==> config.mk <==
export PLATFORM = ihp-sg13g2
export DESIGN_NAME = maxnet_engine_flat
export DESIGN_NICKNAME = d
export VERILOG_FILES = /design/src/rtl/maxnet_pkg.sv /design/src/rtl/maxnet_if.sv /design/src/rtl/maxnet_pu.sv /design/src/rtl/maxnet_engine.sv /design/src/flat_wrapper.sv
export SDC_FILE = /design/constraint.sdc
export NUM_CORES = 1
export LEC_CHECK = 0
export BUFFER_PORTS_ARGS = -buffer_cell sg13g2_buf_4
export CORE_MARGIN = 22
export CORE_UTILIZATION = 50
export CTS_CLUSTER_DIAMETER = 80
export DETAILED_ROUTE_END_ITERATION = 16
export GPL_TIMING_DRIVEN = 0
export MAX_ROUTING_LAYER = Metal4
export PLACE_DENSITY = 0.72
export SYNTH_ARGS = -nofsm -noshare
export SYNTH_HDL_FRONTEND = slang
export SYNTH_SLANG_ARGS = --single-unit
==> constraint.sdc <==
create_clock -name clk -period 6.27 [get_ports clk]
set_input_delay 1.254 -clock clk [delete_from_list [all_inputs] [get_ports clk]]
set_output_delay 1.254 -clock clk [all_outputs]
set_load 0.03 [all_outputs]
==> src/rtl/maxnet_pkg.sv <==
// Shared types and helpers for the winner-take-all engine.
package maxnet_pkg;

  typedef enum logic [2:0] {
    IDLE  = 3'd0,
    LOAD  = 3'd1,
    CHECK = 3'd2,
    ITER  = 3'd3,
    DONE  = 3'd4
  } state_t;

  // Width of the clamp-subtract operands; wide enough for any sum used here.
  localparam int unsigned CLAMP_W = 64;

  // Activation sum width: one carry bit per doubling of channel count.
  function automatic int unsigned sum_width(input int unsigned dw, input int unsigned n_ch);
    return dw + $clog2(n_ch);
  endfunction

  // Full product width of EPS * (S - a_i) before the fractional shift.
  function automatic int unsigned prod_width(input int unsigned sw, input int unsigned frac);
    return sw + frac;
  endfunction

  // Unsigned a - b, floored at zero.
  function automatic logic [CLAMP_W-1:0] sub_clamp(input logic [CLAMP_W-1:0] a,
                                                   input logic [CLAMP_W-1:0] b);
    return (a > b) ? (a - b) : '0;
  endfunction

endpackage

==> src/rtl/maxnet_if.sv <==
// Control/data bundle between the engine and its host.
interface maxnet_if #(
  parameter int unsigned DW   = 16,
  parameter int unsigned IDXW = 2,
  parameter int unsigned ITW  = 7
);
  logic            start;
  logic            in_valid;
  logic [DW-1:0]   in_data;
  logic            in_ready;
  logic            busy;
  logic            done;
  logic [DW-1:0]   result;
  logic [IDXW-1:0] winner_idx;
  logic            no_winner;
  logic            timeout;
  logic [ITW-1:0]  iter_count;

  modport master (
    output start, in_valid, in_data,
    input  in_ready, busy, done, result, winner_idx, no_winner, timeout, iter_count
  );

  modport slave (
    input  start, in_valid, in_data,
    output in_ready, busy, done, result, winner_idx, no_winner, timeout, iter_count
  );
endinterface

==> src/rtl/maxnet_pu.sv <==
// One processing unit: holds a single activation and applies lateral inhibition.
module maxnet_pu
  import maxnet_pkg::*;
#(
  parameter int unsigned DW   = 16,
  parameter int unsigned SW   = 18,
  parameter int unsigned FRAC = 8,
  parameter int unsigned EPS  = 64
) (
  input  logic          clk,
  input  logic          rst,
  input  logic          load_en,
  input  logic [DW-1:0] load_val,
  input  logic          upd_en,
  input  logic [SW-1:0] sum,
  output logic [DW-1:0] act,
  output logic          zero_c
);

  localparam int unsigned PW = prod_width(SW, FRAC);

  logic [SW-1:0] diff;
  logic [PW-1:0] prod;
  logic [SW-1:0] inhib;
  logic [DW-1:0] nxt;

  // Inhibition from all other channels and the clamped next activation.
  always_comb begin
    diff  = sum - SW'(act);
    prod  = PW'(EPS) * PW'(diff);
    inhib = SW'(prod >> FRAC);
    nxt   = DW'(sub_clamp(CLAMP_W'(act), CLAMP_W'(inhib)));
  end

  // Activation register: load has priority over iteration update.
  always_ff @(posedge clk) begin
    if (rst) begin
      act <= '0;
    end else if (load_en) begin
      act <= load_val;
    end else if (upd_en) begin
      act <= nxt;
    end
  end

  assign zero_c = (act == '0);

endmodule

==> src/rtl/maxnet_engine.sv <==
// Winner-take-all engine: stream in N_CH activations, iterate inhibition,
// report the surviving channel (or the maximum on timeout).
module maxnet_engine
  import maxnet_pkg::*;
#(
  parameter int unsigned N_CH     = 4,
  parameter int unsigned DW       = 16,
  parameter int unsigned FRAC     = 8,
  parameter int unsigned EPS      = 64,
  parameter int unsigned MAX_ITER = 64
) (
  input logic     clk,
  input logic     rst,
  maxnet_if.slave bus
);

  localparam int unsigned IDXW = $clog2(N_CH);
  localparam int unsigned ITW  = $clog2(MAX_ITER + 1);
  localparam int unsigned SW   = sum_width(DW, N_CH);
  localparam int unsigned NZW  = $clog2(N_CH + 1);

  state_t          state;
  logic [IDXW-1:0] load_cnt;
  logic [ITW-1:0]  iter_cnt;
  logic            in_ready_q;
  logic            busy_q;
  logic            done_q;
  logic [DW-1:0]   result_q;
  logic [IDXW-1:0] winner_q;
  logic            no_winner_q;
  logic            timeout_q;

  logic [DW-1:0]   act [N_CH];
  logic [N_CH-1:0] zero;
  logic [N_CH-1:0] load_en;
  logic [DW-1:0]   load_val;
  logic            accept;
  logic            upd_en;
  logic [SW-1:0]   sum;
  logic [NZW-1:0]  nz;
  logic [IDXW-1:0] best_idx;
  logic [DW-1:0]   best_val;

  assign accept   = (state == LOAD) && bus.in_valid;
  assign upd_en   = (state == ITER);
  assign load_val = bus.in_data[DW-1] ? '0 : bus.in_data;

  // One-hot load strobe addressed by the load counter.
  always_comb begin
    load_en = '0;
    for (int i = 0; i < N_CH; i++) begin
      load_en[i] = accept && (load_cnt == IDXW'(i));
    end
  end

  for (genvar g = 0; g < N_CH; g++) begin : g_pu
    maxnet_pu #(
      .DW   (DW),
      .SW   (SW),
      .FRAC (FRAC),
      .EPS  (EPS)
    ) u_pu (
      .clk      (clk),
      .rst      (rst),
      .load_en  (load_en[g]),
      .load_val (load_val),
      .upd_en   (upd_en),
      .sum      (sum),
      .act      (act[g]),
      .zero_c   (zero[g])
    );
  end

  // Activation sum, nonzero popcount and lowest-index argmax.
  always_comb begin
    sum      = '0;
    nz       = '0;
    best_idx = '0;
    best_val = act[0];
    for (int i = 0; i < N_CH; i++) begin
      sum = sum + SW'(act[i]);
      if (!zero[i]) begin
        nz = nz + NZW'(1);
      end
      if (act[i] > best_val) begin
        best_val = act[i];
        best_idx = IDXW'(i);
      end
    end
  end

  // Control FSM with registered status and result outputs.
  always_ff @(posedge clk) begin
    if (rst) begin
      state       <= IDLE;
      load_cnt    <= '0;
      iter_cnt    <= '0;
      in_ready_q  <= 1'b0;
      busy_q      <= 1'b0;
      done_q      <= 1'b0;
      result_q    <= '0;
      winner_q    <= '0;
      no_winner_q <= 1'b0;
      timeout_q   <= 1'b0;
    end else begin
      case (state)
        IDLE, DONE: begin
          if (bus.start) begin
            state       <= LOAD;
            load_cnt    <= '0;
            iter_cnt    <= '0;
            done_q      <= 1'b0;
            no_winner_q <= 1'b0;
            timeout_q   <= 1'b0;
            in_ready_q  <= 1'b1;
            busy_q      <= 1'b1;
          end
        end
        LOAD: begin
          if (bus.in_valid) begin
            if (load_cnt == IDXW'(N_CH - 1)) begin
              state      <= CHECK;
              in_ready_q <= 1'b0;
            end else begin
              load_cnt <= load_cnt + IDXW'(1);
            end
          end
        end
        CHECK: begin
          if (nz <= NZW'(1)) begin
            state       <= DONE;
            busy_q      <= 1'b0;
            done_q      <= 1'b1;
            no_winner_q <= (nz == '0);
            result_q    <= best_val;
            winner_q    <= best_idx;
          end else if (iter_cnt == ITW'(MAX_ITER)) begin
            state     <= DONE;
            busy_q    <= 1'b0;
            done_q    <= 1'b1;
            timeout_q <= 1'b1;
            result_q  <= best_val;
            winner_q  <= best_idx;
          end else begin
            state <= ITER;
          end
        end
        ITER: begin
          iter_cnt <= iter_cnt + ITW'(1);
          state    <= CHECK;
        end
        default: begin
          state <= IDLE;
        end
      endcase
    end
  end

  assign bus.in_ready   = in_ready_q;
  assign bus.busy       = busy_q;
  assign bus.done       = done_q;
  assign bus.result     = result_q;
  assign bus.winner_idx = winner_q;
  assign bus.no_winner  = no_winner_q;
  assign bus.timeout    = timeout_q;
  assign bus.iter_count = iter_cnt;

endmodule
==> src/flat_wrapper.sv <==
// flat-port wrapper written by rule: the top's interface ports become plain ports
module maxnet_engine_flat import maxnet_pkg::*;
#(
  parameter int unsigned N_CH     = 4,
  parameter int unsigned DW       = 16,
  parameter int unsigned FRAC     = 8,
  parameter int unsigned EPS      = 64,
  parameter int unsigned MAX_ITER = 64
)
  (clk, rst, bus_start, bus_in_valid, bus_in_data, bus_in_ready, bus_busy, bus_done, bus_result, bus_winner_idx, bus_no_winner, bus_timeout, bus_iter_count);
  maxnet_if #(.DW(DW)) bus_i ();
  input logic clk;
  input logic rst;
  input wire logic [$bits(bus_i.start)-1:0] bus_start;
  input wire logic [$bits(bus_i.in_valid)-1:0] bus_in_valid;
  input wire logic [$bits(bus_i.in_data)-1:0] bus_in_data;
  output wire logic [$bits(bus_i.in_ready)-1:0] bus_in_ready;
  output wire logic [$bits(bus_i.busy)-1:0] bus_busy;
  output wire logic [$bits(bus_i.done)-1:0] bus_done;
  output wire logic [$bits(bus_i.result)-1:0] bus_result;
  output wire logic [$bits(bus_i.winner_idx)-1:0] bus_winner_idx;
  output wire logic [$bits(bus_i.no_winner)-1:0] bus_no_winner;
  output wire logic [$bits(bus_i.timeout)-1:0] bus_timeout;
  output wire logic [$bits(bus_i.iter_count)-1:0] bus_iter_count;
  assign bus_i.start = bus_start;
  assign bus_i.in_valid = bus_in_valid;
  assign bus_i.in_data = bus_in_data;
  assign bus_in_ready = bus_i.in_ready;
  assign bus_busy = bus_i.busy;
  assign bus_done = bus_i.done;
  assign bus_result = bus_i.result;
  assign bus_winner_idx = bus_i.winner_idx;
  assign bus_no_winner = bus_i.no_winner;
  assign bus_timeout = bus_i.timeout;
  assign bus_iter_count = bus_i.iter_count;
  maxnet_engine #(.N_CH(N_CH), .DW(DW), .FRAC(FRAC), .EPS(EPS), .MAX_ITER(MAX_ITER)) u_core (.clk(clk), .rst(rst), .bus(bus_i));
endmodule
* Word level (Yosys, flattened, before mapping) *
Cells that the tools add are included.
W data, S select, Z words.

storage, ports and cells
  register bits after elaboration = 99
  input bits = 20
  output and inout bits = 30
  word-level logic and storage cells = 137

operators by class
  add/sub/neg operators = 16
  order comparisons = 8
  equality and inequality tests = 16
  muxes and demuxes = 54
  reduce and logical (&&, ||, !) cells = 29

operators by type and width
  operator               number
  $mux W16               17
  $gt A16 B16 Y1         7
  $sub A18 B16 Y18       4
  $logic_not A16 Y1      4
  $sub A16 B16 Y16       4
  $add A18 B16 Y18       2
  $mux W3                8
  $add A16 B16 Y17       1
  $reduce_bool A2 Y1     8
  $mux W15               1
  $mux W2                7
  $pmux W7 S2            1
  $mux W1                12
  $pmux W3 S4            1
  $reduce_and A4 Y1      3
  $ne A2 B2 Y1 const B   5
  $pmux W1 S2            5
  $reduce_and A3 Y1      3
  $add A7 B1 Y7 const B  1
  $eq A7 B7 Y1 const B   1
  $mux W7                1
  $add A3 B1 Y3 const B  2
  $eq A3 B2 Y1 const B   2
  $logic_not A3 Y1       2
  other kinds (14)       21

* Logic depth before layout (Yosys ltp) *
Gate-level depths: netlist (run 1).

  depth in word-level cells = 11
  depth in mapped cells = 43
  mapped depth without buffers = 25

* Hierarchy *
A second synthesis (run 1) with hierarchy kept.

second synthesis, totals
  cell total of the unflattened synthesis = 3290
  area total of the unflattened synthesis = 36576.0 um^2

modules (own cells, without submodules)
  module                               times used  cells an instance  area an instance (um^2)  seq. area each (um^2)
  maxnet_pu (u_core.g_pu[0].u_pu ...)  3           541                5952.8                   783.8
  maxnet_engine                        1           1143               12866.6                  1714.6
  maxnet_pu (u_core.g_pu[3].u_pu)      1           524                5851.0                   783.8

* Worst setup path before layout (run 1) *
OpenSTA, ideal clock, no wires.

  path kind = reg-to-reg
  start point = register u_core.g_pu[0].u_pu.act[0]
  end point = register u_core.g_pu[0].u_pu.act[12]
  arrival = 4.562 ns
  setup slack = 1.592 ns
  stages on the path, launching flop included = 42
  clock period less this slack = 4.678 ns
  path through = dfrbpq_1 buf_16 and2_2 buf_8 a221oi_1 buf_8 o21ai_1 buf_2 nand4_1 buf_8 nand3_1 buf_4 nand2_2 buf_8 o21ai_1 and3_2 buf_4 nor3_1 [6 not listed] and2_1 buf_1 nor3_1 a221oi_1 buf_4 or3_2 buf_8 nand4_1 a22oi_1 a21o_2 buf_8 and4_1 a22oi_1 a21o_1 a221oi_1 buf_4 buf_16 a21o_1

on the way
  longest elaborated chain between the ends = 8

RTL lines
  what                                                       RTL line             source
  from (decl)                                                maxnet_pu.sv:16      output logic [DW-1:0] act,
  from (signal assigned)                                     maxnet_pu.sv:40      act <= load_val;
  from (signal assigned)                                     maxnet_pu.sv:42      act <= nxt;
  $add A16 B16 Y17                                           maxnet_engine.sv:81  sum = sum + SW'(act[i]);
  $add A18 B16 Y18 (2 in series)                             maxnet_engine.sv:81
  $sub A18 B16 Y18                                           maxnet_pu.sv:29      diff = sum - SW'(act);
  $sub A16 B16 Y16 / $gt A16 B16 Y1 (equally long branches)  maxnet_pkg.sv:28     return (a > b) ? (a - b) : '0;
  $mux W16 (*)                                               maxnet_pkg.sv:28
  $mux W16 (*)                                               maxnet_pu.sv:41      end else if (upd_en) begin
  $mux W16 (*)                                               maxnet_pu.sv:39      end else if (load_en) begin

Mark *: on every way between the ends. The rest lies on a longest branch, timed or not. The select of a mux whose other input is x is not followed.
A chain may end at the register's enable or synchronous reset.

* Worst setup path after layout (run 1) *
  start point = register u_core.g_pu[0].u_pu.act[0]
  end point = register u_core.result_q[1], in the netlist u_core.bus.result[1]

on the way
  longest elaborated chain between the ends = 11

RTL lines
  what                                                     RTL line              source
  branches (longest 11 deep; another with $gt A16 B16 Y1)  --
  to (signal assigned)                                     maxnet_engine.sv:135  result_q <= best_val;
  to (signal assigned)                                     maxnet_engine.sv:142  result_q <= best_val;
  to (decl)                                                maxnet_engine.sv:28   logic [DW-1:0] result_q;

Parallel ways; which one is timed is not known. The select of a mux whose other input is x is not followed.

==> results of run 1 <==
## sequential cells by signal, summed over array words and instances, names as in the netlist
name / flops
u_core.bus.iter_count: 7
u_core.bus.in_ready: 1
u_core.state: 3
u_core.bus.timeout: 1
u_core.bus.done: 1
u_core.load_cnt: 2
u_core.bus.no_winner: 1
u_core.g_pu.u_pu.act: 64
u_core.bus.result: 16
u_core.bus.busy: 1
u_core.bus.winner_idx: 2
## power by group through the flow
stage	combinational [mW]	sequential, mW	clock [mW]
final	2.47	0.898	0.629
after global routing	2.61	0.899	0.659
after detailed placement	2.25	0.907	0
after floorplan	1.71	0.917	0
after global placement	2.15	0.906	0
after CTS	2.30	0.898	0.633
## layer usage
layer	vias to the layer above	GRT usage, %	wire length (um)
Metal5	-	-	0
Metal4	0	2.11	12200
Metal3	1700	23.4	48800
Metal2	11065	33.2	45700
Metal1	11234	-	-
## layout by cell type (no fill, tap or decap), types with 26 or more instances in the layout
cell        n
nand3_1   197
nor2b_1    40
nor2_1    218
buf_1     407
nor4_1     48
mux2_1     68
buf_4     111
a22oi_1    55
or3_1      34
o21ai_1   293
xnor2_1   231
a221oi_1   91
tiehi      99
dfrbpq_1   99
a21o_1     99
or2_1      34
and2_1     69
buf_8      36
nand3b_1   26
a21oi_1   198
nand4_1    77
nand2b_1   72
buf_2     128
xor2_1     56
nand2_1   287
inv_1     102
nor3_1     94
## stage by stage
stage	cells	cell area (um2)	power, mW
2_1_floorplan	3131	35500	2.63
3_3_place_gp	3177	36100	3.06
3_5_place_dp	3343	37300	3.16
4_1_cts	3381	38300	3.83
5_1_grt	3421	38900	4.17
6_report	3421	38900	4.00
## area by class of cell
class,instances,area [um2],area share (%)
Sequential cell,99,4850,12.5
Timing Repair Buffer,260,2430,6.26
Multi-Input combinational cell,2416,25300,65.0
Inverter,93,513,1.32
Buffer,424,4250,10.9
Tie cell,99,719,1.85
Clock buffer,17,749,1.93
Clock inverter,13,70.8,0.182
## how the worst max path moves through the flow
stage / endpoint / depth (start not counted)
after floorplan: u_core.g_pu[0].u_pu.act[12] / 41
after global placement: u_core.bus.result[2] / 33
after detailed placement: u_core.bus.result[2] / 40
after CTS: u_core.g_pu[2].u_pu.act[7] / 48
after global routing: u_core.g_pu[0].u_pu.act[3] / 45
final: u_core.bus.result[1] / 40
## worst min-delay path: cells and delay by family, from the launching register on
kind | cells | cell delay [ps]
flip-flops | 1 | 190
AO/OA/AOI/OAI | 1 | 50
AND/OR/NAND/NOR | 1 | 40
## Yosys cell counts (90+ instances only)
master	n	area, um2
buf_2	98	889
nor3_1	97	880
nor2_1	219	1590
nand2_1	288	2090
a21oi_1	202	1830
dfrbpq_1	99	4850
inv_1	90	490
nand3_1	197	1790
xnor2_1	231	3350
o21ai_1	293	2660
buf_1	244	1770
a21o_1	99	1260
a221oi_1	91	1320
## repair_timing
action / CTS / global route
endpoints found under the setup margin: 64 / 77
gates resized for setup: 23 / 57
pin swaps: 15 / 52
setup buffers: 8 / 40
## logic make-up after synthesis
group | count (synthesis) | share of synthesized area (%)
compound gates | 757 | 22.8
xor+xnor | 287 | 12.0
buf+inv | 517 | 13.6
flops | 99 | 14.0
mux | 70 | 3.71
other cells | 1 | 0.0209
simple gates | 1302 | 33.9
==> reports/qor.yml, run 1 <==
drt:
  wl_per_cell_um: 31.2
  drt_wl_total_mm: 107
  antenna_left: 0
  drt_iter0_drc: 2298
  drc: 0
  vias_per_cell: 7.02
  drtPass1Iterations: 5
  vias: 23999
global_routing:
  grt_pass1_vias: 22078
  overflow: 0
  grt_first_pass_wirelength_mm: 158
  antenna_found_initial: 0
  grt_usage_pct: 19.9
  grt_max_degree: 17
synthesis:
  ys_ff_latch: 99
  seq_area_frac_synth_pct: 14.0
  syn_area_um2: 34800
  synthCells: 3033
  synthFlopType: "dfrbpq_1"
  synth_warnings: 1
  synth_cell_types: 42
  post_synth.cell_area_avg_um2: 11.5
cells_and_area:
  fill_cells: 4030
  area_delta_synth_final_pct: 11.8
  drive_gt1_share_pct: 10.8
  layout.nets: 3430
  antennaDiodeCount: 0
  utilization_pct: 56.6
timing:
  fin_tns_setup_ps: 0
  hold_viol: 0
  fmax_mhz: 167
  whs_ps: 305
  layout_setup_ws_ps: 281
  tightest_slew_ps: 596
  fin_crit_sh_pct: 95.5
  period_minus_slack_ps: 5990
  rsz0062_at_grt: "true"
  slew-limit-headroom_pct: 76.2
  drv_fanout: 1
  fin_skew_ps: 21.4
  drv_slew: 0
  setup_violations: 0
place:
  post-place-ws_ps: -706
  hpwl_mm: 88.4
  place.gp.congestion: 0.687
  port_buffers: 46
floorplanning:
  initial_core_util_pct: 50.6
  row_count: 69
  core_area_um2: 68700
  die_w_um: 308
  tap_cells: 0
  num_io_pins: 50
  dieArea_um2: 94700
  die_height_um: 308
run_status:
  failed_checks: "fanout limit"
  outcome: "finished, violations left"
critical_path:
  crit_path_start: "u_core.g_pu[0].u_pu.act[0]"
  crit_top_cell: "buf_2"
  arrival_ps: 6190
  critical-path-top-delay-family: "buffers and inverters"
  cp_slowest_stage_delay_ps: 310
  required_ps: 6470
  setup.worst_path.class: "reg -> reg"
  end_kind: "flip-flop"
  critPathMaxFanout: 8
  worstReg2RegEnd: "u_core.bus.result[1]"
  start_kind: "flip-flop"
  r2r_cells: 40
  slowest_stage: "a221oi_1"
  r2r_setup_slack_ps: 280
  r2r-start: "u_core.g_pu[0].u_pu.act[0]"
  critPathBufInv: 16
clock_tree:
  clockRootBuffer: "buf_8"
  clkLatencyLatePin_ps: 320
  htreeDepth: 4
  clk_pin_slew_ps: 30
  cts_tree: "done"
  ctsHoldBuffers: 0
  cts-buffers-inserted: 17
  numClockSinks: 99
  cts_buffer_depth: 2
pwr:
  pwr-share-clk_pct: 15.7
  p_per_area_nw_per_um2: 103
  switching_share_pct: 41.0
  power_frac_seq_pct: 22.5
  pwr-share-comb_pct: 61.8
  switching_power_mw: 1.64
  ir_drop_mv: 6.21
  p_int_mw: 2.36
  leakage_nw: 2070
hold_path:
  worstHoldStart: "u_core.bus.timeout"
  min_path_cells: 2
  hold_path_class: "reg -> reg"
  whs_endpoint: "u_core.bus.timeout"
job:
  cap_viol_max_count: 0
Power figures use the tool's default switching activity.
==> run 2: changes to the inputs <==
PLACE_DENSITY = 0.63   (was 0.72)
SYNTH_HIERARCHICAL = 1   (was unset)
==> reports/qor.yml, run 2 <==
drt:
  drtPass1Iterations: 5
  drc: 0
  vias_per_cell: 6.86
  antenna_left: 0
  drt_iter0_drc: 1961
  drt_wl_total_mm: 107
  wl_per_cell_um: 29.0
  vias: 25232
clock_tree:
  ctsHoldBuffers: 0
  htreeDepth: 4
  numClockSinks: 99
  cts_buffer_depth: 2
  clkLatencyLatePin_ps: 310
  cts-buffers-inserted: 17
  clockRootBuffer: "buf_8"
  clk_pin_slew_ps: 30
  cts_tree: "done"
synthesis:
  yosys.area.top_type: "dfrbpq_1"
  synth_compound_area_share_pct: 23.4
  synth_comb_area_leader: "simple AND/OR/NAND/NOR gates"
  synth_warnings: 8
  synth_simple_gate_area_share_pct: 40.0
  synthCells: 3290
  synthFlopType: "dfrbpq_1"
  synth_top_area_share_pct: 13.3
  yosys-top-cells-area: "dfrbpq_1, xnor2_1, nor2_1, o21ai_1, a21oi_1"
  synthTopCellsByCount: "nor2_1, o21ai_1, a21oi_1"
  post_synth.cell_area_avg_um2: 11.1
  synth_most_common_cell: "nor2_1"
  synth_xor_area_share_pct: 10.7
  synth_cell_types: 39
  ys_ff_latch: 99
  seq_area_frac_synth_pct: 13.3
  syn_area_um2: 36600
  muxShareOfSynthArea_pct: 1.98
floorplanning:
  tap_cells: 0
  core_area_um2: 72500
  die_w_um: 314
  num_io_pins: 50
  die_height_um: 314
  initial_core_util_pct: 50.4
  dieArea_um2: 98900
  row_count: 71
hold_path:
  hold_path_class: "reg -> reg"
  min_path_cells: 2
  worstHoldStart: "u_core/bus.done"
  whs_endpoint: "u_core/bus.done"
critical_path:
  r2r_cells: 53
  end_kind: "flip-flop"
  critPathBufInv: 27
  worstReg2RegEnd: "u_core/g_pu[3].u_pu/act[8]"
  arrival_ps: 6160
  crit_top_cell: "buf_1"
  r2r_setup_slack_ps: 290
  critical-path-top-delay-family: "buffers and inverters"
  slowest_stage: "dfrbpq_1"
  r2r-start: "u_core/g_pu[2].u_pu/act[0]"
  start_kind: "flip-flop"
  critPathMaxFanout: 8
  setup.worst_path.class: "reg -> reg"
  required_ps: 6450
  cp_slowest_stage_delay_ps: 280
global_routing:
  antenna_found_initial: 1
  grt_usage_pct: 19.0
  overflow: 0
  grt_max_degree: 17
  grt_first_pass_wirelength_mm: 161
  grt_pass1_vias: 23652
cells_and_area:
  mostFrequentLayoutCell: "buf_1"
  final_cell_mix: "buf_1, nor2_1, o21ai_1"
  drive_gt1_share_pct: 6.66
  area_delta_synth_final_pct: 10.8
  largest_register_ffs: 64
  final_cells: 3678
  fill_cells: 4424
  final_area_um2: 40500
  layout.nets: 3686
  largest-register: "u_core/g_pu.u_pu/act"
timing:
  fin_skew_ps: 8.11
  tightest_slew_ps: 904
  drv_slew: 0
  hold_viol: 0
  slew-limit-headroom_pct: 63.9
  setup_violations: 0
  drv_fanout: 1
  whs_ps: 300
  fin_crit_sh_pct: 95.3
  period_minus_slack_ps: 5980
  fmax_mhz: 167
  layout_setup_ws_ps: 293
pwr:
  leakage_nw: 2160
  p_per_area_nw_per_um2: 71.9
  ir_drop_mv: 5.04
place:
  dpl-instance-area_um2: 39100
  hpwl_mm: 87.0
  place_inst: 3585
  port_buffers: 47
  post-place-ws_ps: -628
  place.gp.congestion: 0.666
run_status:
  outcome: "finished, violations left"
  failed_checks: "fanout limit"
job:
  cap_viol_max_count: 0
run 2: changes by cell type after synthesis, sizes merged, moves of 46 or more:
cell	delta
nor2b	+98
nand3	-46
nor3	+58
nand2	-54
buf	-133
nor2	+137
inv	+63
run 2: kinds of logic (layout without fill, tap and decap cells):
group	after synthesis	in the layout
AO/OA/AOI/OAI	819	819
flip-flops	99	99
AND/OR/NAND/NOR	1610	1610
other	6	104
buffers and inverters	447	737
multiplexers	40	40
XOR/XNOR	269	269
run 2: layout make-up:
type                    instances  area (um2)  area share [%]
clock inverters                13        70.8           0.175
plain buffers                 288        3020            7.45
inverters                     156         849            2.09
diodes                          1        5.44          0.0134
flip-flops and latches         99        4860            12.0
multi-input cells            2738       27900            68.8
clock buffers                  17         749            1.85
repair buffers                263        2360            5.82
tie cells                     103         748            1.84
run 2: worst reg2reg max path: cells and delay by family (launching register included):
family,cells,stage delay (ps)
compound gates,9,1030
buf+inv,27,2320
simple gates,14,1880
flops,1,280
xor+xnor,3,340
run 2: through the flow:
step | total power [mW] | utilization, % | TNS, ps
final | 2.92 | 55.9 | 0
after floorplan | 1.91 | - | 0
after detailed placement | 2.25 | 53.9 | -22660
after global placement | 2.16 | 52.3 | -16130
after global routing | 3.05 | 55.9 | -552
after CTS | 2.88 | 55.3 | 0
run 2: where the power goes:
group,switching (mW),internal [mW]
Clock,0.229,0.389
Sequential,0.00365,0.860
Combinational,0.808,0.623
run 2: timing repair:
item | 4_1_cts | 5_1_grt
endpoints found under the setup margin | 56 | 64
setup buffers | 26 | 39
gates resized for setup | 12 | 22
pin swaps | 9 | 33
run 2: worst max path at each step:
stage | startpoint | to | slack, ps | depth (start not counted)
2_1_floorplan | u_core/g_pu[2].u_pu/act[1] | u_core/g_pu[0].u_pu/act[15] | 1270 | 37
3_3_place_gp | u_core/g_pu[2].u_pu/act[1] | u_core/g_pu[1].u_pu/act[5] | -390 | 38
3_5_place_dp | u_core/g_pu[2].u_pu/act[1] | u_core/g_pu[1].u_pu/act[5] | -630 | 41
4_1_cts | u_core/g_pu[2].u_pu/act[1] | u_core/g_pu[3].u_pu/act[1] | 10 | 53
5_1_grt | u_core/g_pu[2].u_pu/act[0] | u_core/g_pu[3].u_pu/act[1] | -50 | 54
6_report | u_core/g_pu[2].u_pu/act[0] | u_core/g_pu[3].u_pu/act[8] | 290 | 53
run 2: routing by layer:
layer | track usage [%] | wire length, um | up-vias
Metal1 | - | - | 12247
Metal2 | 32.5 | 49400 | 11696
Metal3 | 22.3 | 48300 | 1289
Metal4 | 1.33 | 8980 | 0
Metal5 | - | 0 | -
==> run 3: changes to the inputs <==
CORE_MARGIN = 24   (was 22)
PLACE_DENSITY = 0.66   (was 0.63)
clock period = 5.3 ns   (was 6.27 ns; I/O delays follow)
==> reports/qor.yml, run 3 (same netlist as run 2, synthesis figures left out) <==
run_status:
  outcome: "finished, violations left"
  failed_checks: "fanout limit, setup timing"
global_routing:
  grt_first_pass_wirelength_mm: 167
  antenna_found_initial: 1
  grt.busiest_layer: "Metal2"
  grt_pass1_vias: 24243
  grt_util_metal3_pct: 21.7
  grt_max_degree: 17
  grt_usage_pct: 18.9
  overflow: 0
  use_metal2_pct: 33.1
  gr-usage-metal4_pct: 1.10
cells_and_area:
  final_cell_mix: "buf_1, nor2_1, o21ai_1"
  drive_gt1_share_pct: 11.5
  layout.nets: 3948
  largest-register: "u_core/g_pu.u_pu/act"
  final_area_um2: 44100
  fill_cells: 4050
  largest_register_ffs: 64
  area_delta_synth_final_pct: 20.7
  regArea_um2: 4870
  multi_input_area_um2: 28400
  mostFrequentLayoutCell: "buf_1"
critical_path:
  arrival_ps: 5780
  r2r_setup_slack_ps: -290
  crit_top_cell: "buf_16"
  r2r-start: "u_core/g_pu[3].u_pu/act[1]"
  start_kind: "flip-flop"
  worstReg2RegEnd: "u_core/g_pu[0].u_pu/act[4]"
  cp_slowest_stage_delay_ps: 240
  critPathMaxFanout: 8
  setup.worst_path.class: "reg -> reg"
  r2r_cells: 49
  end_kind: "flip-flop"
  slowest_stage: "dfrbpq_2"
  required_ps: 5490
place:
  hpwl_mm: 87.0
  place.gp.congestion: 0.632
  dpl-instance-area_um2: 39100
  post-place-ws_ps: -1610
  port_buffers: 47
hold_path:
  min_path_cells: 2
  worstHoldStart: "u_core/bus.timeout"
  hold_path_class: "reg -> reg"
  whs_endpoint: "u_core/bus.timeout"
drt:
  antenna_left: 0
  drc: 0
  wl_per_cell_um: 28.8
  drt_wl_total_mm: 114
  vias: 27219
  drtPass1Iterations: 7
  drt_iter0_drc: 2622
  vias_per_cell: 6.90
pwr:
  ir_drop_mv: 4.83
  leakage_nw: 1950
  p_per_area_nw_per_um2: 84.2
timing:
  fmax_mhz: 179
  slew-limit-headroom_pct: 67.9
  fin_skew_ps: 9.09
  setup_violations: 64
  drv_slew: 0
  rsz0062_at_grt: "true"
  tightest_slew_ps: 804
  drv_fanout: 2
  fin_crit_sh_pct: 105
  layout_setup_ws_ps: -290
  hold_viol: 0
  period_minus_slack_ps: 5590
floorplanning:
  die_height_um: 318
  tap_cells: 0
  core_area_um2: 71500
  dieArea_um2: 101000
  initial_core_util_pct: 51.2
  num_io_pins: 50
  row_count: 70
  die_w_um: 318
clock_tree:
  cts_tree: "done"
  ctsHoldBuffers: 0
  cts_buffer_depth: 2
  clkLatencyLatePin_ps: 310
  clk_pin_slew_ps: 40
  cts-buffers-inserted: 17
  htreeDepth: 4
  numClockSinks: 99
  clockRootBuffer: "buf_8"
job:
  cap_viol_max_count: 0
[run 3: cell types whose count changed in the layout (fill, tap and decap cells not counted), moves of 17 or more]
cell     delta
buf_4      +18
buf_8      +33
a21oi_2    +17
buf_2      +42
a21oi_1    -17
nor2_1     -17
nor2_2     +17
buf_1     +158
[run 3: critical path: cells and delay by family (launching register included)]
kind                   cells  cell delay, ps
AO/OA/AOI/OAI             11            1210
XOR/XNOR                   2             320
buffers and inverters     17            1650
flip-flops                 1             240
AND/OR/NAND/NOR           19            2050
[run 3: area by class of cell]
cell class	count	share of cell area (%)
Multi-Input combinational cell	2738	64.3
Buffer	273	6.88
Inverter	156	1.94
Clock inverter	13	0.160
Clock buffer	17	1.70
Timing Repair Buffer	540	12.3
Antenna cell	4	0.0493
Tie cell	103	1.69
Sequential cell	99	11.0
[run 3: timing repair]
action / CTS / global route
setup buffers: 169 / 192
resized for setup: 79 / 238
pin swaps: 75 / 151
endpoints found under the setup margin: 64 / 81
[run 3: worst max-delay path by stage]
stage,start,to,slack (ps),cells after the start
2_1_floorplan,u_core/g_pu[2].u_pu/act[1],u_core/g_pu[0].u_pu/act[15],300,37
3_3_place_gp,u_core/g_pu[2].u_pu/act[1],u_core/g_pu[0].u_pu/act[2],-1270,38
3_5_place_dp,u_core/g_pu[2].u_pu/act[1],u_core/g_pu[2].u_pu/act[2],-1610,41
4_1_cts,u_core/g_pu[2].u_pu/act[1],u_core/g_pu[1].u_pu/act[4],0.05,43
5_1_grt,u_core/g_pu[3].u_pu/act[1],u_core/g_pu[1].u_pu/act[15],-580,47
6_report,u_core/g_pu[3].u_pu/act[1],u_core/g_pu[0].u_pu/act[4],-290,49
[run 3: routing by layer]
| layer | part of all wire (%) | wire length, um | up-vias |
|---|---|---|---|
| Metal1 | - | - | 12780 |
| Metal2 | 46 | 51700 | 12601 |
| Metal3 | 43 | 49300 | 1838 |
| Metal4 | 11 | 12500 | 0 |
| Metal5 | 0 | 0 | - |
[run 3: stage by stage]
| step | util (%) | hold slack, ps | std cells | setup TNS (ps) | total power [mW] |
|---|---|---|---|---|---|
| 6_report | 61.7 | 302 | 3943 | -13680 | 3.72 |
| 5_1_grt | 61.7 | 315 | 3942 | -32160 | 3.87 |
| 4_1_cts | 58.1 | 307 | 3774 | 0 | 3.44 |
| 3_5_place_dp | 54.6 | 297 | 3585 | -81930 | 2.66 |
| 3_3_place_gp | 53.1 | 295 | 3434 | -72980 | 2.54 |
| 2_1_floorplan | - | 343 | 3387 | 0 | 2.26 |
[run 3: where the power goes]
part	switching, mW	internal [mW]	total [mW]
logic	1.03	0.924	1.96
clock network	0.278	0.460	0.739
registers	0.00430	1.02	1.02
